## config.mk

```make
export PLATFORM = ihp-sg13g2
export DESIGN_NAME = vga_timing_gen
export DESIGN_NICKNAME = d
export VERILOG_FILES = /design/src/rtl/vga_pkg.sv /design/src/rtl/vga_delay_line.sv /design/src/rtl/vga_timing_gen.sv
export SDC_FILE = /design/constraint.sdc
export NUM_CORES = 1
export LEC_CHECK = 0
export BUFFER_PORTS_ARGS = -buffer_cell sg13g2_buf_2
export CAP_MARGIN = 20
export CORE_UTILIZATION = 53
export CTS_CLUSTER_DIAMETER = 40
export DETAILED_ROUTE_END_ITERATION = 12
export GPL_ROUTABILITY_DRIVEN = 1
export PLACE_DENSITY = 0.83
export SLEW_MARGIN = 20
export SYNTH_ARGS = -nofsm -noshare
export SYNTH_HDL_FRONTEND = slang
export SYNTH_SLANG_ARGS = --single-unit
```

## constraint.sdc

```tcl
create_clock -name clk -period 1.4 [get_ports clk]
set_input_delay 0.42 -clock clk [delete_from_list [all_inputs] [get_ports clk]]
set_output_delay 0.42 -clock clk [all_outputs]
set_load 0.01 [all_outputs]
```

## src/rtl/vga_pkg.sv

```systemverilog
// Shared timing defaults, derived totals and types for the VGA raster generator.
package vga_pkg;

    // 640x480@60 timing, 100 MHz system clock
    localparam int unsigned DEF_CLK_DIV  = 4;
    localparam int unsigned DEF_H_ACTIVE = 640;
    localparam int unsigned DEF_H_FP     = 16;
    localparam int unsigned DEF_H_SYNC   = 96;
    localparam int unsigned DEF_H_BP     = 48;
    localparam int unsigned DEF_V_ACTIVE = 480;
    localparam int unsigned DEF_V_FP     = 10;
    localparam int unsigned DEF_V_SYNC   = 2;
    localparam int unsigned DEF_V_BP     = 33;
    localparam int unsigned DEF_PIX_LAT  = 1;

    localparam int unsigned H_TOTAL = DEF_H_ACTIVE + DEF_H_FP + DEF_H_SYNC + DEF_H_BP;
    localparam int unsigned V_TOTAL = DEF_V_ACTIVE + DEF_V_FP + DEF_V_SYNC + DEF_V_BP;

    // Raster counters are 10 bit; decode compares run one bit wider so
    // limits such as H_TOTAL=800 never wrap.
    localparam int unsigned CNT_W = 10;
    localparam int unsigned CMP_W = 11;

    typedef struct packed {
        logic [3:0] r;
        logic [3:0] g;
        logic [3:0] b;
    } rgb_t;

    localparam rgb_t RGB_BLACK = '0;

    // Per-pixel region flags carried through the latency-matching delay line
    typedef struct packed {
        logic act;
        logic hs;
        logic vs;
    } flags_t;

    localparam int unsigned FLAG_W = $bits(flags_t);

    // Half-open interval test: lo <= v < hi
    function automatic logic in_span(
        input logic [CMP_W-1:0] v,
        input logic [CMP_W-1:0] lo,
        input logic [CMP_W-1:0] hi
    );
        return (v >= lo) && (v < hi);
    endfunction

endpackage

```

## src/rtl/vga_delay_line.sv

```systemverilog
// Enabled shift register; each enabled clock moves data one stage along.
// DEPTH=0 collapses to a wire.
module vga_delay_line #(
    parameter int unsigned WIDTH = 1,
    parameter int unsigned DEPTH = 1
) (
    input  logic             clk,
    input  logic             reset_n,
    input  logic             en,
    input  logic [WIDTH-1:0] d,
    output logic [WIDTH-1:0] q
);

    generate
        if (DEPTH == 0) begin : g_pass
            logic w_unused_ctrl;
            assign w_unused_ctrl = &{1'b0, clk, reset_n, en};
            assign q = d;
        end else begin : g_shift
            logic [WIDTH-1:0] r_stage [DEPTH];

            // Shift on enable; reset clears every stage
            always_ff @(posedge clk) begin
                if (!reset_n) begin
                    for (int unsigned i = 0; i < DEPTH; i++) begin
                        r_stage[i] <= '0;
                    end
                end else if (en) begin
                    r_stage[0] <= d;
                    for (int unsigned i = 1; i < DEPTH; i++) begin
                        r_stage[i] <= r_stage[i-1];
                    end
                end
            end

            assign q = r_stage[DEPTH-1];
        end
    endgenerate

endmodule

```

## src/rtl/vga_timing_gen.sv

```systemverilog
// VGA raster generator: pixel-rate divider, DrawX/DrawY counters, region
// decode, renderer-latency alignment and registered VGA pins.
module vga_timing_gen
    import vga_pkg::*;
#(
    parameter int unsigned CLK_DIV  = DEF_CLK_DIV,
    parameter int unsigned H_ACTIVE = DEF_H_ACTIVE,
    parameter int unsigned H_FP     = DEF_H_FP,
    parameter int unsigned H_SYNC   = DEF_H_SYNC,
    parameter int unsigned H_BP     = DEF_H_BP,
    parameter int unsigned V_ACTIVE = DEF_V_ACTIVE,
    parameter int unsigned V_FP     = DEF_V_FP,
    parameter int unsigned V_SYNC   = DEF_V_SYNC,
    parameter int unsigned V_BP     = DEF_V_BP,
    parameter bit          SYNC_POL = 1'b0,
    parameter int unsigned PIX_LAT  = DEF_PIX_LAT
) (
    input  logic             clk,
    input  logic             reset_n,
    input  logic [3:0]       Red_in,
    input  logic [3:0]       Green_in,
    input  logic [3:0]       Blue_in,
    output logic [CNT_W-1:0] DrawX,
    output logic [CNT_W-1:0] DrawY,
    output logic             pixel_tick,
    output logic             frame_start,
    output logic             hsync,
    output logic             vsync,
    output logic             active,
    output logic [3:0]       vga_r,
    output logic [3:0]       vga_g,
    output logic [3:0]       vga_b
);

    localparam int unsigned H_TOT = H_ACTIVE + H_FP + H_SYNC + H_BP;
    localparam int unsigned V_TOT = V_ACTIVE + V_FP + V_SYNC + V_BP;
    localparam int unsigned DIV_W = (CLK_DIV > 1) ? $clog2(CLK_DIV) : 1;

    localparam logic [DIV_W-1:0] DIV_LAST = DIV_W'(CLK_DIV - 1);
    localparam logic [CNT_W-1:0] X_LAST   = CNT_W'(H_TOT - 1);
    localparam logic [CNT_W-1:0] Y_LAST   = CNT_W'(V_TOT - 1);

    localparam logic [CMP_W-1:0] H_ACT_C = CMP_W'(H_ACTIVE);
    localparam logic [CMP_W-1:0] V_ACT_C = CMP_W'(V_ACTIVE);
    localparam logic [CMP_W-1:0] HS_LO   = CMP_W'(H_ACTIVE + H_FP);
    localparam logic [CMP_W-1:0] HS_HI   = CMP_W'(H_ACTIVE + H_FP + H_SYNC);
    localparam logic [CMP_W-1:0] VS_LO   = CMP_W'(V_ACTIVE + V_FP);
    localparam logic [CMP_W-1:0] VS_HI   = CMP_W'(V_ACTIVE + V_FP + V_SYNC);

    logic [DIV_W-1:0]  r_div_cnt;
    logic [CNT_W-1:0]  r_draw_x;
    logic [CNT_W-1:0]  r_draw_y;
    logic [CNT_W-1:0]  w_x_next;
    logic [CNT_W-1:0]  w_y_next;
    logic              w_pixel_tick;
    logic              w_x_last;
    logic              w_y_last;
    logic [CMP_W-1:0]  w_x_cmp;
    logic [CMP_W-1:0]  w_y_cmp;
    flags_t            w_raw;
    logic [FLAG_W-1:0] w_dly_q;
    flags_t            w_dly;
    rgb_t              w_rgb_in;
    rgb_t              r_rgb;
    logic              r_active;
    logic              r_hsync;
    logic              r_vsync;
    logic              r_frame_start;

    // System-clock divider: wraps every CLK_DIV clocks
    always_ff @(posedge clk) begin
        if (!reset_n) begin
            r_div_cnt <= '0;
        end else if (r_div_cnt == DIV_LAST) begin
            r_div_cnt <= '0;
        end else begin
            r_div_cnt <= r_div_cnt + 1'b1;
        end
    end

    assign w_pixel_tick = (r_div_cnt == DIV_LAST);
    assign w_x_last     = (r_draw_x == X_LAST);
    assign w_y_last     = (r_draw_y == Y_LAST);

    // Next raster position: advance on the pixel tick, wrap line then frame
    always_comb begin
        w_x_next = r_draw_x;
        w_y_next = r_draw_y;
        if (w_pixel_tick) begin
            if (w_x_last) begin
                w_x_next = '0;
                w_y_next = w_y_last ? '0 : r_draw_y + 1'b1;
            end else begin
                w_x_next = r_draw_x + 1'b1;
            end
        end
    end

    // Raster position registers
    always_ff @(posedge clk) begin
        if (!reset_n) begin
            r_draw_x <= '0;
            r_draw_y <= '0;
        end else begin
            r_draw_x <= w_x_next;
            r_draw_y <= w_y_next;
        end
    end

    // Frame pulse marks the first clock spent at (0,0) after a wrap, so it
    // never fires on reset release.
    always_ff @(posedge clk) begin
        if (!reset_n) begin
            r_frame_start <= 1'b0;
        end else begin
            r_frame_start <= w_pixel_tick && w_x_last && w_y_last;
        end
    end

    assign w_x_cmp = {1'b0, r_draw_x};
    assign w_y_cmp = {1'b0, r_draw_y};

    // Region decode for the pixel currently being issued to the renderer
    always_comb begin
        w_raw     = '0;
        w_raw.act = (w_x_cmp < H_ACT_C) && (w_y_cmp < V_ACT_C);
        w_raw.hs  = in_span(w_x_cmp, HS_LO, HS_HI);
        w_raw.vs  = in_span(w_y_cmp, VS_LO, VS_HI);
    end

    // Hold the flags back by the renderer latency so they line up with RGB
    vga_delay_line #(
        .WIDTH (FLAG_W),
        .DEPTH (PIX_LAT)
    ) u_flag_dly (
        .clk     (clk),
        .reset_n (reset_n),
        .en      (w_pixel_tick),
        .d       (w_raw),
        .q       (w_dly_q)
    );

    assign w_dly    = flags_t'(w_dly_q);
    assign w_rgb_in = {Red_in, Green_in, Blue_in};

    // Pin register: sync polarity applied here, colour blanked outside active
    always_ff @(posedge clk) begin
        if (!reset_n) begin
            r_active <= 1'b0;
            r_hsync  <= ~SYNC_POL;
            r_vsync  <= ~SYNC_POL;
            r_rgb    <= RGB_BLACK;
        end else if (w_pixel_tick) begin
            r_active <= w_dly.act;
            r_hsync  <= w_dly.hs ? SYNC_POL : ~SYNC_POL;
            r_vsync  <= w_dly.vs ? SYNC_POL : ~SYNC_POL;
            r_rgb    <= w_dly.act ? w_rgb_in : RGB_BLACK;
        end
    end

    assign DrawX       = r_draw_x;
    assign DrawY       = r_draw_y;
    assign pixel_tick  = w_pixel_tick;
    assign frame_start = r_frame_start;
    assign hsync       = r_hsync;
    assign vsync       = r_vsync;
    assign active      = r_active;
    assign vga_r       = r_rgb.r;
    assign vga_g       = r_rgb.g;
    assign vga_b       = r_rgb.b;

endmodule

```

==> metrics.txt, run 1 <==
Internal Dissipation=1.86 mW; sequential element share of the synthesized area=58.7%; DRC=0; WL Metal4=101 um; Row Count=20; static power due to leakage=130 nW; maximum number of pins on one net before global-route repair=9; CTS sink cnt=41; number of clock buffers inserted by TritonCTS=9; leading area contributor after synthesis=dfrbpq_1; clk_skew=0.00743 ns; setup slack after layout=0.100 ns; relative contribution of the clock network to total power=24.3%; via count=1487; Final setup viols=0; Peak Freq=0.769 GHz; main area contributors after synthesis=dfrbpq_1 59%, nor2_1 5.7%, xor2_1 4.7%; Crit path required time=1.51 ns; Syn. warnings=1; FILL cells=273; final hold viol count=0; max-fanout violation count=0; fraction of the cycle the final worst path needs=92.9%; top cell type's share of synthesized area=58.7%; clock input transition at the sequential cells of the worst setup and hold paths=0.05 ns; number of synthesized register bits=41; CP max FO=8; Synth Instances=183; Mapped Avg Cell Area=18.7 um^2; Post-Place Worst Slack=0.0719 ns; count of nets after finishing=303; switching share of power=15.0%; detailed-placement wirelength estimate=4950 um; Pins Over Slew Limit=0; count of pins on the block boundary=51; total iterations of the first detailed-routing run=4; share of the core filled with cells in the final layout=71.5%; Clock Path Buffers=2; Taps Inserted=0; post-route worst hold slack=0.306 ns; unrepaired setup endpoints after global routing=no; final weighted congestion in routability-driven placement=0.497; die boundary height=115 um; overall power consumption=2.19 mW; Worst Setup Start Kind=flop; Psw=330 uW; Metal2 Wirelength=3630 um; number of routed nets with antenna violations=0; maximum vdd ir drop=4.07 mV; share of final-layout standard cells stronger than drive strength 1=22.8%; via count normalized by instance count=5.06; total inserted antenna cells=0; level count of the clock H-tree=3; Flop pwr share=72.8%; width of the die=115 um; most common cell after layout, fill and taps aside=buf_2; wire length after detailed routing=6330 um; worst endpoint data arrival time=1.41 ns; shortest period the worst path allows=1.30 ns; Die Footprint=0.0133 mm^2; starting density of the core=56.8%; routed length on Metal3=2600 um; area of the mapped netlist=0.00342 mm^2; headroom to the max-slew limit=90.9%; total congestion overflow after global routing=0; average routed wire per standard cell=21.5 um; status=finished clean; global-route wire length before repair=10100 um; all-layer global routing usage=6.85%; TritonCTS clock tree=built; measured slew at the worst slew-check pin=0.229 ns; Tightest Hold Check Type=flop to flop; Detailed Route Iter0 Violations=67; Clock Root Buffer=buf_4; highest routed layer=Metal4; combinational share of power=3.0%; signed area change from the synthesized netlist to the final layout=25.9%; unique cell type count in the Yosys netlist=28; via count of the first global-routing pass=1574; # Max-Cap Violations=0; category of the most critical setup path=flop to flop; PD cells=509 mW/mm^2; worst-skew pair later-pin latency=0.23 ns; kind of end point of the critical path=flop; Setup TNS Final=0 ns; area inside the core boundary=0.00602 mm^2; number of input and output port buffers inserted=50; number of antenna violations at the first check in global routing=0; commonest non-fill, non-tap cells in the layout=53 x buf_2, 41 x dfrbpq_1, 41 x tiehi
power by group through the flow:
stage               Sequential [mW]  Combinational (mW)  Clock [mW]
floorplan                      1.62              0.0324           0
global placement               1.61              0.0615           0
detailed placement             1.62              0.0633           0
CTS                            1.59              0.0635       0.538
global route                   1.59              0.0743       0.582
finish                         1.60              0.0655       0.532
worst max-delay path: stages, from the launching register on:
cell      delay (ns)
dfrbpq_1        0.24
and4_2          0.24
and4_1          0.23
buf_2           0.14
nand4_1         0.13
xnor2_1         0.14
nor2_2          0.05
cells by family (layout without fill, tap and decap cells):
kind of cell           after synthesis  in the layout  share of synthesized area [%]
AO/OA/AOI/OAI                       20             20                           6.08
other                                1             41                          0.212
XOR/XNOR                            20             20                           8.48
multiplexers                         1              1                          0.530
AND/OR/NAND/NOR                     75             75                           19.6
buffers and inverters               25             96                           6.41
flip-flops                          41             41                           58.7
layer usage:
metal	global-route usage, %	vias up
Metal1	-	820
Metal2	19.0	653
Metal3	9.67	14
Metal4	0	0
Metal5	0	-
final cells by class:
cell class                 count  area [um^2]  share of cell area, %
tie                           41          298                   6.91
inverter                      19          103                   2.40
clock inverter                 7         38.1                  0.884
multi-input combinational    116         1190                   27.7
timing repair buffer          61          539                   12.5
clock buffer                   9          131                   3.03
sequential                    41         2010                   46.6
through the flow:
step                cells  instance area [um^2]
finish                294                  4310
global route          294                  4310
CTS                   294                  4300
detailed placement    278                  4130
global placement      278                  4130
floorplan             223                  3710
registers in the layout, summed over array words and instances (netlist names):
signal / count
vga_g: 4
DrawY: 10
active: 1
frame_start: 1
vga_r: 4
u_flag_dly.g_shift.r_stage: 3
r_div_cnt: 2
vsync: 1
hsync: 1
DrawX: 10
vga_b: 4
timing repair:
action / in CTS / in global routing
hold buffers: 0 / 0
setup buffers: 0 / 0
setup endpoints to repair: 0 / 5
gates resized for setup: 0 / 3
path summary, 6_finish.rpt:
check                                                 start                                             end  slack, ns  depth (start not counted)
min          u_flag_dly.g_shift.r_stage[0][2]$_SDFFCE_PN0P_  u_flag_dly.g_shift.r_stage[0][2]$_SDFFCE_PN0P_       0.31                          2
max reg2reg                         r_div_cnt[0]$_SDFF_PP0_                           DrawY[9]$_SDFFE_PN0P_       0.10                          6
min reg2reg  u_flag_dly.g_shift.r_stage[0][2]$_SDFFCE_PN0P_  u_flag_dly.g_shift.r_stage[0][2]$_SDFFCE_PN0P_       0.31                          2
max                                 r_div_cnt[0]$_SDFF_PP0_                           DrawY[9]$_SDFFE_PN0P_       0.10                          6
Yosys cell counts (all sizes together):
library cell / instances
nor4: 3
and2: 7
xor2: 11
nor3: 1
buf: 6
tiehi: 1
nand2: 12
nor2: 28
xnor2: 9
nor2b: 1
nand4: 9
o21ai: 1
a22oi: 13
a21o: 1
nand3: 7
dfrbpq: 41
nand2b: 1
and4: 5
a21oi: 5
inv: 19
and3: 1
mux2: 1
Power figures use the tool's default switching activity.
==> run 2, diff against run 1 <==
--- a/config.mk
+++ b/config.mk
@@ -6,7 +6,6 @@
 export NUM_CORES = 1
 export LEC_CHECK = 0
 export BUFFER_PORTS_ARGS = -buffer_cell sg13g2_buf_2
-export CAP_MARGIN = 20
 export CORE_UTILIZATION = 53
 export CTS_CLUSTER_DIAMETER = 40
 export DETAILED_ROUTE_END_ITERATION = 12
==> constraint.sdc (replaced) <==
create_clock -name clk -period 1.4 [get_ports clk]
set_input_delay 0.42 -clock clk [delete_from_list [all_inputs] [get_ports clk]]
set_output_delay 0.42 -clock clk [all_outputs]
set_load 0.05 [all_outputs]
==> run 2 against run 1 <==
  * First-iteration DRC count up 76%
  * Clock power is 2% lower
  * Via count up 0.34%
  * Global-route usage fell by 0.090 points
  * Final area stayed put
  * Critical path depth unchanged
  * Hold slack gained 0.011 ns
  * Sequential share of layout area is the same
  * Sequential cell count did not move
  * Sequential power about the same
  * Clock-buffer cell count unchanged
  * Largest cell class unchanged
  * Largest power group unchanged
  * Highest routed layer unchanged
==> metrics.txt, run 2 (same netlist as run 1, synthesis figures left out) <==
status=finished clean; Row Count=20; depth of the worst register-to-register path=6; critical path's largest stage delay=0.24 ns; via count normalized by instance count=5.07; most common cell after layout, fill and taps aside=buf_2; final weighted congestion in routability-driven placement=0.498; source of the critical timing path=r_div_cnt[0]$_SDFF_PP0_; share of final-layout standard cells stronger than drive strength 1=22.8%; count of pins on the block boundary=51; RR Endpoint=DrawY[9]$_SDFFE_PN0P_; R2R Path Start=r_div_cnt[0]$_SDFF_PP0_; TritonCTS clock tree=built; wire length after detailed routing=6190 um; DRC=0; shortest period the worst path allows=1.31 ns; die boundary height=115 um; Sequential Area=0.00201 mm^2; clk_skew=0.00581 ns; all-layer global routing usage=6.76%; unrepaired setup endpoints after global routing=no; measured slew at the worst slew-check pin=0.224 ns; Detailed Route Iter0 Violations=118; kind of end point of the critical path=flop; Die Footprint=0.0133 mm^2; Worst Setup Start Kind=flop; area used by multi-input combinational logic=0.00119 mm^2; Critical Path Stages=6; commonest non-fill, non-tap cells in the layout=53 x buf_2, 41 x dfrbpq_1, 41 x tiehi; maximum vdd ir drop=4.31 mV; critical path endpoint=DrawY[9]$_SDFFE_PN0P_; R2R setup slack=0.09 ns; number of antenna violations at the first check in global routing=0; Final setup viols=0; category of the most critical setup path=flop to flop; final hold viol count=0; critical path's top delay family=simple AND/OR/NAND/NOR gates; routed length on Metal3=2600 um; headroom to the max-slew limit=91.1%; FILL cells=293; worst endpoint data arrival time=1.42 ns; total congestion overflow after global routing=0; signed area change from the synthesized netlist to the final layout=25.9%; detailed-placement wirelength estimate=4880 um; Crit path required time=1.51 ns; overall power consumption=2.19 mW; maximum number of pins on one net before global-route repair=9; Tightest Hold Check Type=flop to flop; count of buffering cells on the critical path with inverters included=1; via count=1492; count of nets after finishing=303; critical path cell sequence=and4_2 > and4_1 > buf_2 > nand4_1 > xnor2_1 > nor2_2; Pins Over Slew Limit=0; width of the die=115 um; static power due to leakage=128 nW; CTS sink cnt=41; worst-skew pair later-pin latency=0.23 ns; average routed wire per standard cell=21.1 um; Taps Inserted=0; starting density of the core=56.8%; area inside the core boundary=0.00602 mm^2; via count of the first global-routing pass=1581; Clock Path Buffers=2; CP max FO=8; slowest cell on the critical path=and4_2; Setup TNS Final=0 ns; total iterations of the first detailed-routing run=4; fraction of the cycle the final worst path needs=93.7%; Peak Freq=0.762 GHz; total inserted antenna cells=0; global-route wire length before repair=9990 um; clock input transition at the sequential cells of the worst setup and hold paths=0.05 ns; WL Metal4=219 um; number of routed nets with antenna violations=0; # Max-Cap Violations=0; Metal2 Wirelength=3370 um; number of input and output port buffers inserted=50; max-fanout violation count=0; level count of the clock H-tree=3; hold buffer count at cts=0; PD cells=509 mW/mm^2; number of clock buffers inserted by TritonCTS=9; Clock Root Buffer=buf_4
==> run 2: layout make-up <==
cell class                      count  share of cell area (%)
Tie cell                           41                    6.91
Clock buffer                        9                    3.03
Inverter                           19                    2.40
Sequential cell                    41                    46.6
Multi-Input combinational cell    116                    27.7
Clock inverter                      7                   0.884
Timing Repair Buffer               61                    12.5
==> run 2: worst min-delay path by stage <==
stage                                                         from                                        endpoint  depth (start not counted)
floorplan           u_flag_dly.g_shift.r_stage[0][2]$_SDFFCE_PN0P_  u_flag_dly.g_shift.r_stage[0][2]$_SDFFCE_PN0P_                          2
global placement    u_flag_dly.g_shift.r_stage[0][2]$_SDFFCE_PN0P_  u_flag_dly.g_shift.r_stage[0][2]$_SDFFCE_PN0P_                          2
detailed placement                         r_div_cnt[0]$_SDFF_PP0_                         r_div_cnt[0]$_SDFF_PP0_                          1
CTS                                        r_div_cnt[0]$_SDFF_PP0_                         r_div_cnt[0]$_SDFF_PP0_                          1
global route                               r_div_cnt[0]$_SDFF_PP0_                         r_div_cnt[0]$_SDFF_PP0_                          1
finish                                         active$_SDFFE_PN0P_                             active$_SDFFE_PN0P_                          1
==> run 2: per-layer routing <==
metal   vias to the layer above  part of all wire [%]  track usage (%)
Metal1                      823                     -                -
Metal2                      640                    54             18.1
Metal3                       29                    42             9.90
Metal4                        0                   3.5            0.175
Metal5                        -                     0                0
==> run 2: power breakdown <==
| part | total, mW | internal (mW) | switching [mW] |
|---|---|---|---|
| clock network | 0.520 | 0.251 | 0.269 |
| registers | 1.60 | 1.59 | 0.00664 |
| logic | 0.0777 | 0.0235 | 0.0542 |
| total | 2.19 | 1.86 | 0.329 |
==> run 2: what timing repair did <==
item / 4_1_cts / 5_1_grt
gates resized for setup: 0 / 3
setup buffers: 0 / 0
endpoints found under the hold margin: 0 / 0
setup endpoints to repair: 0 / 6
==> run 2: through the flow <==
stage / area, um^2 / setup WS (ns) / std cells / hold slack, ns / util [%]
floorplan: 3710 / 0.105 / 223 / 0.277 / -
global placement: 4130 / 0.146 / 278 / 0.286 / 68.6
detailed placement: 4130 / 0.0677 / 278 / 0.304 / 68.6
CTS: 4300 / 0.0472 / 294 / 0.318 / 71.4
global route: 4310 / 0.00978 / 294 / 0.332 / 71.5
finish: 4310 / 0.0878 / 294 / 0.317 / 71.5
==> run 3, diff against run 2 <==
--- a/config.mk
+++ b/config.mk
@@ -6,11 +6,11 @@
 export NUM_CORES = 1
 export LEC_CHECK = 0
 export BUFFER_PORTS_ARGS = -buffer_cell sg13g2_buf_2
-export CORE_UTILIZATION = 53
+export CORE_UTILIZATION = 48
 export CTS_CLUSTER_DIAMETER = 40
 export DETAILED_ROUTE_END_ITERATION = 12
 export GPL_ROUTABILITY_DRIVEN = 1
-export PLACE_DENSITY = 0.83
+export PLACE_DENSITY = 0.79
 export SLEW_MARGIN = 20
 export SYNTH_ARGS = -nofsm -noshare
 export SYNTH_HDL_FRONTEND = slang
==> constraint.sdc (replaced) <==
create_clock -name clk -period 1.1 [get_ports clk]
set_input_delay 0.33 -clock clk [delete_from_list [all_inputs] [get_ports clk]]
set_output_delay 0.33 -clock clk [all_outputs]
set_load 0.05 [all_outputs]
==> run 3 against run 2 <==
  * The flow now finishes with violations (setup timing)
  * Clock skew shrank 0.0037 ns
  * Core utilization shrank 2.9 points
  * Combinational power increased by 40%
  * Sequential cell count unchanged
  * Critical path type unchanged
  * Largest power group unchanged
==> metrics.txt, run 3 (same netlist as run 1, synthesis figures left out) <==
status=complete, but fails checks; failing checks=setup timing; maximum number of pins on one net before global-route repair=9; share of final-layout standard cells stronger than drive strength 1=25.9%; starting density of the core=51.3%; Tightest Hold Check Type=input port to flop; worst hold start=reset_n; # Max-Cap Violations=0; area used by multi-input combinational logic=0.00122 mm^2; Row Count=21; number of cells on the worst hold path=2; most common cell after layout, fill and taps aside=buf_2; static power due to leakage=157 nW; level count of the clock H-tree=3; count of nets after finishing=325; all-layer global routing usage=6.09%; Clock Root Buffer=buf_4; R2R Path Start=r_div_cnt[1]$_SDFF_PP0_; via count=1556; clock input transition at the sequential cells of the worst setup and hold paths=0.04 ns; detailed-placement wirelength estimate=4930 um; Cell Area, Placed=0.00429 mm^2; total iterations of the first detailed-routing run=4; headroom to the max-slew limit=93.5%; max-fanout violation count=0; via count normalized by instance count=4.92; critical path's top delay family=simple AND/OR/NAND/NOR gates; number of antenna violations at the first check in global routing=0; worst endpoint data arrival time=1.26 ns; count of pins on the block boundary=51; Final setup viols=6; FILL cells=321; via count of the first global-routing pass=1604; total inserted antenna cells=0; commonest non-fill, non-tap cells in the layout=50 x buf_2, 41 x tiehi, 37 x dfrbpq_1; DRC=0; shortest period the worst path allows=1.14 ns; count of buffering cells on the critical path with inverters included=1; WL Metal4=80 um; share of the core filled with cells in the final layout=68.7%; category of the most critical setup path=flop to flop; Clock Path Buffers=2; Sequential Area=0.00202 mm^2; final weighted congestion in routability-driven placement=0.498; number of clock buffers inserted by TritonCTS=9; sink of the worst hold path=hsync$_SDFFE_PN1P_; wire length after detailed routing=6300 um; depth of the worst register-to-register path=6; Metal2 Wirelength=3440 um; TritonCTS clock tree=built; width of the die=119 um; Final Instance Area=0.00458 mm^2; Taps Inserted=0; measured slew at the worst slew-check pin=0.162 ns; RR Endpoint=DrawY[8]$_SDFFE_PN0P_; Die Footprint=0.0143 mm^2; R2R setup slack=-0.04 ns; area inside the core boundary=0.00667 mm^2; signed area change from the synthesized netlist to the final layout=33.8%; clk_skew=0.00214 ns; Crit path required time=1.21 ns; Detailed Route Iter0 Violations=71; number of routed nets with antenna violations=0; Peak Freq=0.875 GHz; critical path's largest stage delay=0.19 ns; global-route wire length before repair=9600 um; unrepaired setup endpoints after global routing=yes; CP max FO=8; Worst Setup Start Kind=flop; die boundary height=119 um; slowest cell on the critical path=dfrbpq_1; critical path cell sequence=and4_2 > and4_1 > buf_8 > nand4_1 > xnor2_1 > and2_1; kind of end point of the critical path=flop; worst-skew pair later-pin latency=0.23 ns; average routed wire per standard cell=19.9 um; Pins Over Slew Limit=0; number of input and output port buffers inserted=50; hold buffer count at cts=0; final hold viol count=0; fraction of the cycle the final worst path needs=104%; CTS sink cnt=41; setup slack after layout=-0.0423 ns; maximum vdd ir drop=11.4 mV; total congestion overflow after global routing=0; PD cells=613 mW/mm^2; routed length on Metal3=2780 um
run 3: cell count changes in the layout (fill, tap and decap cells not counted), sizes merged:
| cell | before | now |
|---|---|---|
| buf | 70 | 92 |
run 3: worst max-delay path by stage:
stage	startpoint	cells after the start	endpoint	slack (ns)
detailed placement	r_div_cnt[0]$_SDFF_PP0_	6	DrawY[0]$_SDFFE_PN0P_	-0.01
global placement	r_div_cnt[0]$_SDFF_PP0_	6	DrawY[3]$_SDFFE_PN0P_	-0.01
global route	r_div_cnt[1]$_SDFF_PP0_	6	DrawY[8]$_SDFFE_PN0P_	-0.13
finish	r_div_cnt[1]$_SDFF_PP0_	6	DrawY[8]$_SDFFE_PN0P_	-0.04
floorplan	DrawX[1]$_SDFFE_PN0P_	7	DrawY[9]$_SDFFE_PN0P_	-0.09
CTS	r_div_cnt[0]$_SDFF_PP0_	6	DrawY[6]$_SDFFE_PN0P_	-0.01
run 3: per-layer routing:
layer / vias up / share of wire [%] / global-route usage, %
Metal5: - / 0 / 0
Metal4: 0 / 1.3 / 0
Metal3: 14 / 44 / 10.3
Metal2: 668 / 55 / 14.5
Metal1: 874 / - / -
run 3: cell type report:
type | instances | share of cell area, %
flip-flops and latches | 41 | 44.0
multi-input cells | 116 | 26.6
repair buffers | 83 | 16.8
tie cells | 41 | 6.50
clock buffers | 9 | 2.85
inverters | 19 | 2.38
clock inverters | 7 | 0.832
run 3: where the power goes:
group | internal [mW] | switching (mW) | total [mW]
Combinational | 0.0366 | 0.0728 | 0.109
Sequential | 2.02 | 0.00466 | 2.03
Clock | 0.320 | 0.351 | 0.670
Total | 2.38 | 0.428 | 2.81
run 3: stage by stage:
| stage | TNS (ns) | std cells | hold slack [ns] | power (mW) | setup slack (ns) |
|---|---|---|---|---|---|
| CTS | -0.0169 | 312 | 0.251 | 2.82 | -0.0104 |
| finish | -0.0959 | 316 | 0.255 | 2.81 | -0.0423 |
| detailed placement | -0.0476 | 296 | 0.295 | 2.16 | -0.0141 |
| global placement | -0.0117 | 296 | 0.285 | 2.15 | -0.0117 |
| floorplan | -0.877 | 223 | 0.277 | 2.11 | -0.0947 |
| global route | -0.672 | 316 | 0.245 | 2.89 | -0.129 |
run 3: what timing repair did:
item                                    in CTS  in global routing
endpoints found under the setup margin      10                 23
gates cloned                                 0                  0
setup buffers                                1                  4
pin swaps                                    1                  6
resized for setup                            7                 14
